File: config.mk
export PLATFORM = ihp-sg13g2
export DESIGN_NAME = hazard_scoreboard
export DESIGN_NICKNAME = d
export VERILOG_FILES = /design/src/rtl/hazard_scoreboard.sv
export SDC_FILE = /design/constraint.sdc
export NUM_CORES = 1
export LEC_CHECK = 0
export ABC_AREA = 1
export BUFFER_PORTS_ARGS = -buffer_cell sg13g2_buf_4
export CAP_MARGIN = 20
export CORE_ASPECT_RATIO = 0.7
export CORE_MARGIN = 20
export CORE_UTILIZATION = 35
export CTS_BUF_LIST = sg13g2_buf_8
export CTS_CLUSTER_DIAMETER = 200
export DETAILED_ROUTE_END_ITERATION = 8
export HOLD_SLACK_MARGIN = 0.06
export PLACE_DENSITY = 0.53
export SLEW_MARGIN = 20
export SYNTH_ARGS = -nofsm -noshare
export SYNTH_HDL_FRONTEND = slang
export SYNTH_SLANG_ARGS = --single-unit
File: constraint.sdc
create_clock -name clk -period 4.9 [get_ports clk]
set_clock_uncertainty 0.1 [all_clocks]
set_input_delay 0.735 -clock clk [delete_from_list [all_inputs] [get_ports clk]]
set_output_delay 0.735 -clock clk [all_outputs]
set_load 0.02 [all_outputs]
File: src/rtl/hazard_scoreboard.sv
`default_nettype none
// ============================================================================
// Module      : hazard_scoreboard
// Description : ID-stage read-after-write hazard detector. A shift-register
//               scoreboard records the destination register of each in-flight
//               instruction downstream of ID (slot 0 = EXE, slot 1 = MEM, ...).
//               The decoding instruction's sources are checked against it, and
//               hazard_detected tells decode to hold ID and bubble into EXE.
//               Stall cycles are counted in a saturating counter for
//               performance debug.
//
// Build option: FORWARDING_EN
//               defined   -> EXE/MEM forwarding exists; only a load sitting in
//                            slot 0 whose result is needed causes a stall.
//               undefined -> any matching producer in any slot stalls.
//
// Ports       : clk              clock, all state on the rising edge
//               rst              synchronous active-high reset
//               id_valid         ID holds a real instruction
//               id_src1/id_src2  decoding instruction sources
//               id_single_src    1: id_src2 is not a real operand
//               id_dest          decoding instruction destination
//               id_wb_en         decoding instruction writes the register file
//               id_mem_r_en      decoding instruction is a load
//               flush            taken branch squashes the ID instruction
//               freeze           whole pipe holds (memory/multicycle stall)
//               hazard_detected  ID must hold, bubble into EXE (combinational)
//               stall_count      saturating count of hazard stall cycles
//
// Revision    : 1.0  initial release
// ============================================================================
module hazard_scoreboard #(
    parameter int DEPTH = 2,
    parameter int CNT_W = 16
) (
    input  logic             clk,
    input  logic             rst,
    input  logic             id_valid,
    input  logic [4:0]       id_src1,
    input  logic [4:0]       id_src2,
    input  logic             id_single_src,
    input  logic [4:0]       id_dest,
    input  logic             id_wb_en,
    input  logic             id_mem_r_en,
    input  logic             flush,
    input  logic             freeze,
    output logic             hazard_detected,
    output logic [CNT_W-1:0] stall_count
);

    localparam logic [CNT_W-1:0] c_cnt_max = '1;
    localparam logic [CNT_W-1:0] c_cnt_one = CNT_W'(1);

    // Scoreboard slots, index 0 is the youngest (EXE)
    logic [DEPTH-1:0]      r_valid;
    logic [DEPTH-1:0][4:0] r_dest;
    logic [DEPTH-1:0]      r_wb_en;
    logic [DEPTH-1:0]      r_mem_r_en;
    logic [CNT_W-1:0]      r_stall_count;

    logic [DEPTH-1:0]      w_match1;
    logic [DEPTH-1:0]      w_match2;
    logic                  w_raw_hazard;
    logic                  w_hazard;
    logic                  w_bubble;
    logic                  w_unused_last_slot;

    // Register 0 is hard-wired, so a write to it never creates a dependency
    for (genvar gi = 0; gi < DEPTH; gi++) begin : g_match
        assign w_match1[gi] = r_valid[gi] & r_wb_en[gi] &
                              (r_dest[gi] == id_src1) & (id_src1 != 5'd0);
        assign w_match2[gi] = r_valid[gi] & r_wb_en[gi] &
                              (r_dest[gi] == id_src2) & (id_src2 != 5'd0);
    end

`ifdef FORWARDING_EN
    // Forwarding covers everything except a load result still in EXE
    assign w_raw_hazard = (w_match1[0] | (~id_single_src & w_match2[0])) & r_mem_r_en[0];
`else
    assign w_raw_hazard = (|w_match1) | (~id_single_src & (|w_match2));
`endif

    // A flushed or empty ID stage never stalls; flush therefore wins over a
    // hazard and that cycle is not counted as a stall.
    assign w_hazard        = id_valid & ~flush & w_raw_hazard;
    assign hazard_detected = w_hazard;
    assign stall_count     = r_stall_count;

    assign w_bubble = w_hazard | flush | ~id_valid;

    // The oldest slot only feeds the compare (or nothing, with forwarding);
    // it retires after that.
    assign w_unused_last_slot = ^{r_valid[DEPTH-1], r_dest[DEPTH-1],
                                  r_wb_en[DEPTH-1], r_mem_r_en[DEPTH-1]};

    always_ff @(posedge clk) begin
        if (rst) begin
            r_valid       <= '0;
            r_dest        <= '0;
            r_wb_en       <= '0;
            r_mem_r_en    <= '0;
            r_stall_count <= '0;
        end else if (!freeze) begin
            if (w_bubble) begin
                r_valid[0]    <= 1'b0;
                r_dest[0]     <= 5'd0;
                r_wb_en[0]    <= 1'b0;
                r_mem_r_en[0] <= 1'b0;
            end else begin
                r_valid[0]    <= 1'b1;
                r_dest[0]     <= id_dest;
                r_wb_en[0]    <= id_wb_en;
                r_mem_r_en[0] <= id_mem_r_en;
            end
            for (int i = 1; i < DEPTH; i++) begin
                r_valid[i]    <= r_valid[i-1];
                r_dest[i]     <= r_dest[i-1];
                r_wb_en[i]    <= r_wb_en[i-1];
                r_mem_r_en[i] <= r_mem_r_en[i-1];
            end
            if (w_hazard && (r_stall_count != c_cnt_max)) begin
                r_stall_count <= r_stall_count + c_cnt_one;
            end
        end
    end

endmodule
`default_nettype wire

==> results of run 1 <==
==> area by class of cell <==
cell class | instances | area, um2 | area share
Multi-Input combinational cell | 171 | 1617 | 0.3763
Clock inverter | 2 | 10.89 | 0.002534
Inverter | 29 | 159.7 | 0.03716
Clock buffer | 9 | 212.3 | 0.04941
Sequential cell | 30 | 1470 | 0.3421
Tie cell | 30 | 217.7 | 0.05068
Timing Repair Buffer | 46 | 609.6 | 0.1419
==> state kept, by name (all words and copies together), names as in the netlist <==
name / flops
r_valid: 2
stall_count: 16
r_wb_en: 2
r_dest: 10
==> synthesized netlist by cell type <==
cell type,n,area share
a21oi_1,20,0.055
a221oi_1,1,0.0044
a22oi_1,8,0.026
and2_1,1,0.0028
buf_1,4,0.0088
dfrbpq_1,30,0.45
inv_1,28,0.046
inv_2,1,0.0022
nand2_1,43,0.095
nand2_2,3,0.010
nand2b_1,3,0.0083
nand3_1,18,0.050
nand4_1,5,0.017
nor2_1,16,0.035
nor2b_1,12,0.033
nor3_1,2,0.0055
nor3_2,3,0.015
nor4_1,4,0.013
o21ai_1,12,0.033
tiehi,1,0.0022
xnor2_1,16,0.071
xor2_1,4,0.018
==> logic make-up after synthesis <==
logic type,Yosys count,share of synthesized area
AOI/OAI and AO/OA,41,0.1193
other,1,0.002211
and+or+nand+nor,110,0.2847
DFF,30,0.4478
buffers and inverters,33,0.05750
xor gates and xnor gates,20,0.08845
==> critical path: stages <==
cell	delay, ns
buf_4	0.06
inv_1	0.08
nor2_1	0.05
nor4_1	0.20
nand4_1	0.14
nand2_1	0.06
nand2_1	0.07
nand2_1	0.06
nand2_1	0.07
inv_1	0.05
buf_4	0.10
==> worst paths after layout <==
path                       start               to  depth (start not counted)
setup / recovery      id_src2[2]  hazard_detected                         11
hold / removal        r_valid[1]       r_valid[1]                          2
setup reg to reg  stall_count[0]  stall_count[13]                         10
hold reg to reg       r_valid[1]       r_valid[1]                          2
==> report_power, final <==
part | switching, mW | internal (mW)
combinational | 0.0157 | 0.0149
sequential | 0.00309 | 0.337
clock | 0.0711 | 0.136
==> routing by layer <==
layer / vias to the layer above / wire, um
Metal3: 8 / 3547
Metal5: - / 0
Metal2: 709 / 3086
Metal4: 0 / 15
Metal1: 933 / -
==> stage by stage <==
step / area (um2) / power [mW]
2_1_floorplan: 3493 / 0.3572
3_3_place_gp: 4073 / 0.3731
3_5_place_dp: 4073 / 0.3732
4_1_cts: 4297 / 0.5833
5_1_grt: 4297 / 0.5974
6_report: 4297 / 0.5777
==> run metrics, run 1 <==
clock insertion delay at the later pin of the skew report between 0.15 and 0.2 ns; tap cells 0; post-cts resize count 0; commonest non-fill, non-tap cell in the layout nand2_1; most frequent cells in the layout 43 x nand2_1, 38 x buf_4, 30 x inv_1, 30 x dfrbpq_1, 30 x tiehi; final setup fails 0; Port Buffer Count 38; fin crit period 2.505 ns; max-fanout violation count 0; Layout Nets 340; type of the worst min-delay path reg2reg; Inserted Diodes 0; Rel. slew slack 0.8643; I/O pin cnt 40; max-cap violations 0; pin count of the biggest net entering global routing 9; status finished, final reports clean; post-CTS setup buffers 0; Seq cells post-synth 30; clock root buffer buf_8; GRT Metal4 Usage 0; Setup crit start kind primary input; post-cts hold buffer count 0; Avg WL per Cell approximately 21 um; setup slack after layout ~2.4 ns; CTS max path bufs 2; fillers 553; # H-tree levels 3; initial antenna violation count 0; grt ovf 0; # clock sinks 30; share of cells above drive strength 1 0.1703; period utilization 0.5112; Setup CP Type in2out; Fin Setup TNS 0 ns; # placed instances slightly above 300; Rows 20; CP Capture Type primary output; crit-path max FO 4; gr busiest metal Metal2; Chip Width ~160 um; Critical Path RT between 4 and 5 ns; maximum clock rate 399.2 MHz; routability-driven placement congestion ratio roughly 0.5; Mapped Avg Cell Area 13.97 um2; Synth Instances about 240; Antenna Nets Post-Route 0; Metal3 usage 0.09839; DRC violations left 0; Via density about 5.2; Iter 0 DRT Violations 50; post-synth cell types 22; WP data arrival roughly 1.7 ns; Cell Area, Synth 3282 um2; vias in the first global route ~1800; core area 8709 um2; Post-Route WL 6650 um; Reg2Reg Setup Slack about 2.7 ns; post-synthesis sequential area ratio 0.4478; final hold slack 0.1887 ns; Total Routing Usage GR 0.05219; Worst-path clk slew around 0.020 ns; pre-CTS setup slack between 2 and 2.5 ns; Tightest Pin Transition 0.3402 ns; Metal2 usage 0.1116; fin cells 317; final-report hold violation count 0; cts bufs inserted 9; detailed placement HPWL 5292 um; Leak 290.9 nW; Die Span Y 121.0 um; First-pass DRT Iterations 4; Vias 1650; CTS tree built; Die ar. about 19000 um2; Layout area overhead 30.90%; maximum vdd drop approximately 1.3 mV; effective utilization at floorplan 0.3769; Final Max Tran Viols 0; first-pass GRT wire length approximately 11000 um; fin util 0.4933; Pwr Density 134.5 nW/um2; RSZ-0062 raised after global routing no; synth warn 1
Note: power is estimated with default switching activity, not from simulation.
==> inputs of run 2 (changes only) <==
--- a/config.mk
+++ b/config.mk
@@ -15,7 +15,7 @@
 export CTS_CLUSTER_DIAMETER = 200
 export DETAILED_ROUTE_END_ITERATION = 8
 export HOLD_SLACK_MARGIN = 0.06
-export PLACE_DENSITY = 0.53
+export PLACE_DENSITY = 0.55
 export SLEW_MARGIN = 20
 export SYNTH_ARGS = -nofsm -noshare
 export SYNTH_HDL_FRONTEND = slang
==> constraint.sdc (replaced) <==
create_clock -name clk -period 2.03 [get_ports clk]
set_clock_uncertainty 0.1 [all_clocks]
set_input_delay 0.3045 -clock clk [delete_from_list [all_inputs] [get_ports clk]]
set_output_delay 0.3045 -clock clk [all_outputs]
set_load 0.02 [all_outputs]
==> run 2 against run 1 <==
Compared with the run above:
- global-route usage hardly changed
- flip-flop and latch count unchanged
- clock power up 140%
- clock-buffer cell count stayed put
- design area up 1.2%
- via count is 1.8% higher
- power grew 140%
- first-iteration DRC count is 2.0% lower
- critical endpoint is now stall_count[6]
- largest cell class unchanged
==> run metrics, run 2 (synthesized netlist as in run 1, its figures left out) <==
Avg WL per Cell roughly 20 um; Antenna Nets Post-Route 0; detailed placement HPWL roughly 5300 um; fin cells ~320; grt ovf 0; Inserted Diodes 0; # H-tree levels 3; gr busiest metal Metal2; Layout Nets 347; final setup fails 0; CP Capture Type flop; Critical Path RT 1.98 ns; Die Span Y ~120 um; Sequential Area 1470 um2; I/O pin cnt 40; Rows 20; GRT Metal4 Usage 0; hold path endpoint r_valid[1]; number of flip-flops under the largest register name 16; clock insertion delay at the later pin of the skew report between 0.15 and 0.2 ns; Hold Path Origin r_valid[1]; vias in the first global route approximately 1800; fin crit period roughly 1.8 ns; post-cts hold buffer count 0; Layout area overhead 32.45%; Worst-path clk slew 0.02 ns; Metal4 wire length 16 um; status finished, final reports clean; Total Routing Usage GR 0.05268; initial antenna violation count 0; post-cts resize count 0; multi-input logic area 1617 um2; Metal2 usage 0.1126; post-CTS setup buffers 0; clock root buffer buf_8; r2r endpoint stall_count[6]; effective utilization at floorplan 0.3769; maximum vdd drop about 5.5 mV; CTS tree built; Worst Reg-to-Reg Cells 12; first-pass GRT wire length 10740 um; Fin Setup TNS 0 ns; Metal3 routed WL approximately 3400 um; worst hold stages 2; CP startpoint stall_count[0]; pin count of the biggest net entering global routing 9; First-pass DRT Iterations 4; Chip Width 155.7 um; share of cells above drive strength 1 0.1667; Setup CP Type reg2reg; Pwr Density approximately 320 nW/um2; Leak about 290 nW; Port Buffer Count 38; setup slack after layout 0.2392 ns; fillers between 500 and 600; CTS max path bufs 2; maximum clock rate ~560 MHz; max-cap violations 0; Iter 0 DRT Violations around 50; crit-path max FO 8; RSZ-0062 raised after global routing no; Metal2 Routed Length approximately 3200 um; cts bufs inserted 9; max-fanout violation count 0; Reg2Reg Setup Slack around 0.24 ns; # placed instances between 300 and 400; Setup crit start kind flop; Rel. slew slack 0.8909; WP data arrival approximately 1.7 ns; most frequent cells in the layout 43 x nand2_1, 38 x buf_4, 30 x inv_1, 30 x dfrbpq_1, 30 x tiehi; routability-driven placement congestion ratio approximately 0.5; tap cells 0; Final Max Tran Viols 0; Die ar. about 19000 um2; commonest non-fill, non-tap cell in the layout nand2_1; core area around 8700 um2; Vias 1679; Post-Route WL approximately 6600 um; Via density just over 5; Tightest Pin Transition between 0.2 and 0.3 ns; total power 1.397 mW; worst r2r src stall_count[0]; pre-CTS setup slack roughly 0.17 ns; final-report hold violation count 0; # clock sinks 30; type of the worst min-delay path reg2reg; DRC violations left 0; Metal3 usage 0.09933; final hold slack about 0.18 ns; period utilization 0.8822
run 2: where the power goes:
part	total, mW	internal [mW]	switching (mW)
Sequential	0.821	0.814	0.00712
Combinational	0.0738	0.0363	0.0374
Clock	0.502	0.327	0.175
Total	1.40	1.18	0.219
run 2: metrics by stage:
stage	utilization	area [um2]
2_1_floorplan	-	3493
3_3_place_gp	0.4735	4124
3_5_place_dp	0.4735	4124
4_1_cts	0.4992	4347
5_1_grt	0.4992	4347
6_report	0.4992	4347
run 2: worst max-delay path, stage by stage, from the launching register on:
cell and delay [ns]:
dfrbpq_1 0.23, nand2_2 0.11, nor3_2 0.14, nand4_1 0.17, nor3_2 0.14, nand4_1 0.16
nor3_2 0.12, nand2_1 0.08, nand2_1 0.07, nand2_2 0.13, buf_1 0.11, nand2_1 0.03
nor2b_1 0.08
run 2: area by class of cell:
class | count | area share
clock buffers | 9 | 0.04883
clock inverters | 2 | 0.002504
inverters | 29 | 0.03673
multi-input cells | 171 | 0.3719
flip-flops and latches | 30 | 0.3381
tie cells | 30 | 0.05008
repair buffers | 53 | 0.1519
run 2: worst max-delay path by stage:
stage                           to  slack [ns]  depth (start not counted)
CTS                 stall_count[6]        0.20                         12
detailed placement  stall_count[3]        0.17                         15
floorplan           stall_count[0]        0.19                         10
finish              stall_count[6]        0.24                         12
global placement    stall_count[1]        0.19                         15
global route        stall_count[5]       0.007                         12
run 2: per-layer routing:
| metal | up-vias | share of wire |
|---|---|---|
| Metal1 | 951 | - |
| Metal2 | 722 | 0.48 |
| Metal3 | 6 | 0.51 |
| Metal4 | 0 | 0.0024 |
| Metal5 | - | 0 |
==> inputs of run 3 (changes only) <==
--- a/config.mk
+++ b/config.mk
@@ -10,12 +10,12 @@
 export CAP_MARGIN = 20
 export CORE_ASPECT_RATIO = 0.7
 export CORE_MARGIN = 20
-export CORE_UTILIZATION = 35
+export CORE_UTILIZATION = 44
 export CTS_BUF_LIST = sg13g2_buf_8
 export CTS_CLUSTER_DIAMETER = 200
 export DETAILED_ROUTE_END_ITERATION = 8
 export HOLD_SLACK_MARGIN = 0.06
-export PLACE_DENSITY = 0.55
+export PLACE_DENSITY = 0.67
 export SLEW_MARGIN = 20
 export SYNTH_ARGS = -nofsm -noshare
 export SYNTH_HDL_FRONTEND = slang
==> constraint.sdc (replaced) <==
create_clock -name clk -period 2.03 [get_ports clk]
set_clock_uncertainty 0.1 [all_clocks]
set_input_delay 0.203 -clock clk [delete_from_list [all_inputs] [get_ports clk]]
set_output_delay 0.203 -clock clk [all_outputs]
set_load 0.02 [all_outputs]
==> run 3 against run 2 <==
Compared with the run above:
- flip-flop and latch count stayed put
- first-iteration DRC count is 41% lower
- global-route usage is 0.81 points higher
- setup slack better by 0.011 ns
- wire length is 3.9% lower
- non-clock buffer count stayed put
- via count is 2.1% lower
==> run metrics, run 3 (synthesized netlist as in run 1, its figures left out) <==
share of cells above drive strength 1 0.1667; WP data arrival between 1.5 and 2 ns; core area ~7000 um2; First-pass DRT Iterations 4; final setup fails 0; Worst-path clk slew about 0.030 ns; Port Buffer Count 38; Final Max Tran Viols 0; CP Capture Type flop; Inserted Diodes 0; max-cap violations 0; Setup crit start kind flop; post-cts hold buffer count 0; first-pass GRT wire length ~11000 um; Critical Path RT between 1.5 and 2 ns; DRC violations left 0; Layout Nets 347; detailed placement HPWL 5172 um; Total Routing Usage GR 0.06076; Avg WL per Cell ~20 um; Die ar. about 16000 um2; Via density a little over 5; routability-driven placement congestion ratio between 0.4 and 0.5; Post-Route WL 6365 um; CP max stage delay around 0.24 ns; WP buf/inv 1; Fin Setup TNS 0 ns; # clock sinks 30; Antenna Nets Post-Route 0; cts bufs inserted 9; setup slack after layout approximately 0.25 ns; crit-path max FO 7; Iter 0 DRT Violations 29; Rel. slew slack 0.8926; max-fanout violation count 0; Tightest Pin Transition between 0.2 and 0.3 ns; status finished, final reports clean; Metal3 routed WL a little over 3000 um; CTS max path bufs 2; CTS tree built; Top delay family on crit path simple AND/OR/NAND/NOR gates; most frequent cells in the layout 43 x nand2_1, 38 x buf_4, 30 x inv_1, 30 x dfrbpq_1, 30 x tiehi; tap cells 0; I/O pin cnt 40; # H-tree levels 3; Layout area overhead 32.45%; clock root buffer buf_8; post-CTS setup buffers 0; Die Span Y 112.3 um; final-report hold violation count 0; post-cts resize count 0; type of the worst min-delay path in2reg; pre-CTS setup slack between 0.2 and 0.3 ns; slowest stage cell, crit path dfrbpq_1; fillers 397; vias in the first global route 1820; initial antenna violation count 0; Metal4 wire length around 10 um; CP cell instances nand2_2, nor3_2, nand4_1, nor3_2, nand4_1, nor3_2, nand2_1, nand2_1, nand2_2, buf_1, nand2_1, nor2b_1; grt ovf 0; fin crit period 1.779 ns; maximum vdd drop between 5 and 6 mV; pin count of the biggest net entering global routing 9; maximum clock rate ~560 MHz; Leak roughly 190 nW; Chip Width approximately 140 um; Pwr Density approximately 320 nW/um2; clock insertion delay at the later pin of the skew report between 0.15 and 0.2 ns; number of flip-flops under the largest register name 16; Rows 18; Vias 1644; final hold slack 0.09187 ns; Metal2 Routed Length roughly 3300 um; # placed instances ~310; Setup CP Type reg2reg; commonest non-fill, non-tap cell in the layout nand2_1; effective utilization at floorplan 0.4696; fin cells about 320; RSZ-0062 raised after global routing no; period utilization 0.8766
run 3: cell counts in the layout (fill, tap and decap cells not counted):
Identical to the previous run, type by type.
run 3: final timing paths:
check	start	endpoint	slack, ns	depth (start not counted)
min reg2reg	r_wb_en[1]	r_wb_en[1]	0.19	2
min	rst	stall_count[10]	0.09	2
max reg2reg	stall_count[0]	stall_count[8]	0.25	12
max	stall_count[0]	stall_count[8]	0.25	12
run 3: final cells by class:
cell class,count,area (um2),share of cell area
Clock buffer,9,212.3,0.04883
Clock inverter,2,10.89,0.002504
Tie cell,30,217.7,0.05008
Inverter,29,159.7,0.03673
Sequential cell,30,1470,0.3381
Multi-Input combinational cell,171,1617,0.3719
Timing Repair Buffer,53,660.4,0.1519
run 3: worst register-to-register path, stage delays in order, from the launching register on:
cell and delay, ns:
dfrbpq_1 0.24, nand2_2 0.10, nor3_2 0.14, nand4_1 0.17, nor3_2 0.13, nand4_1 0.17, nor3_2 0.12, nand2_1 0.09
nand2_1 0.07, nand2_2 0.11, buf_1 0.11, nand2_1 0.04, nor2b_1 0.08
run 3: power breakdown:
part           internal [mW]  switching [mW]
sequential             0.814         0.00673
combinational         0.0363          0.0380
clock                  0.327           0.172
run 3: metal layers:
metal   share of wire  GRT usage
Metal5              0          0
Metal4         0.0016          0
Metal3           0.49     0.1063
Metal2           0.51     0.1403
run 3: metrics by stage:
stage / util / instance area (um2) / power (mW)
floorplan: - / 3493 / 0.8621
CTS: 0.6220 / 4347 / 1.399
finish: 0.6220 / 4347 / 1.394
global placement: 0.5901 / 4124 / 0.8987
detailed placement: 0.5901 / 4124 / 0.8999
global route: 0.6220 / 4347 / 1.441
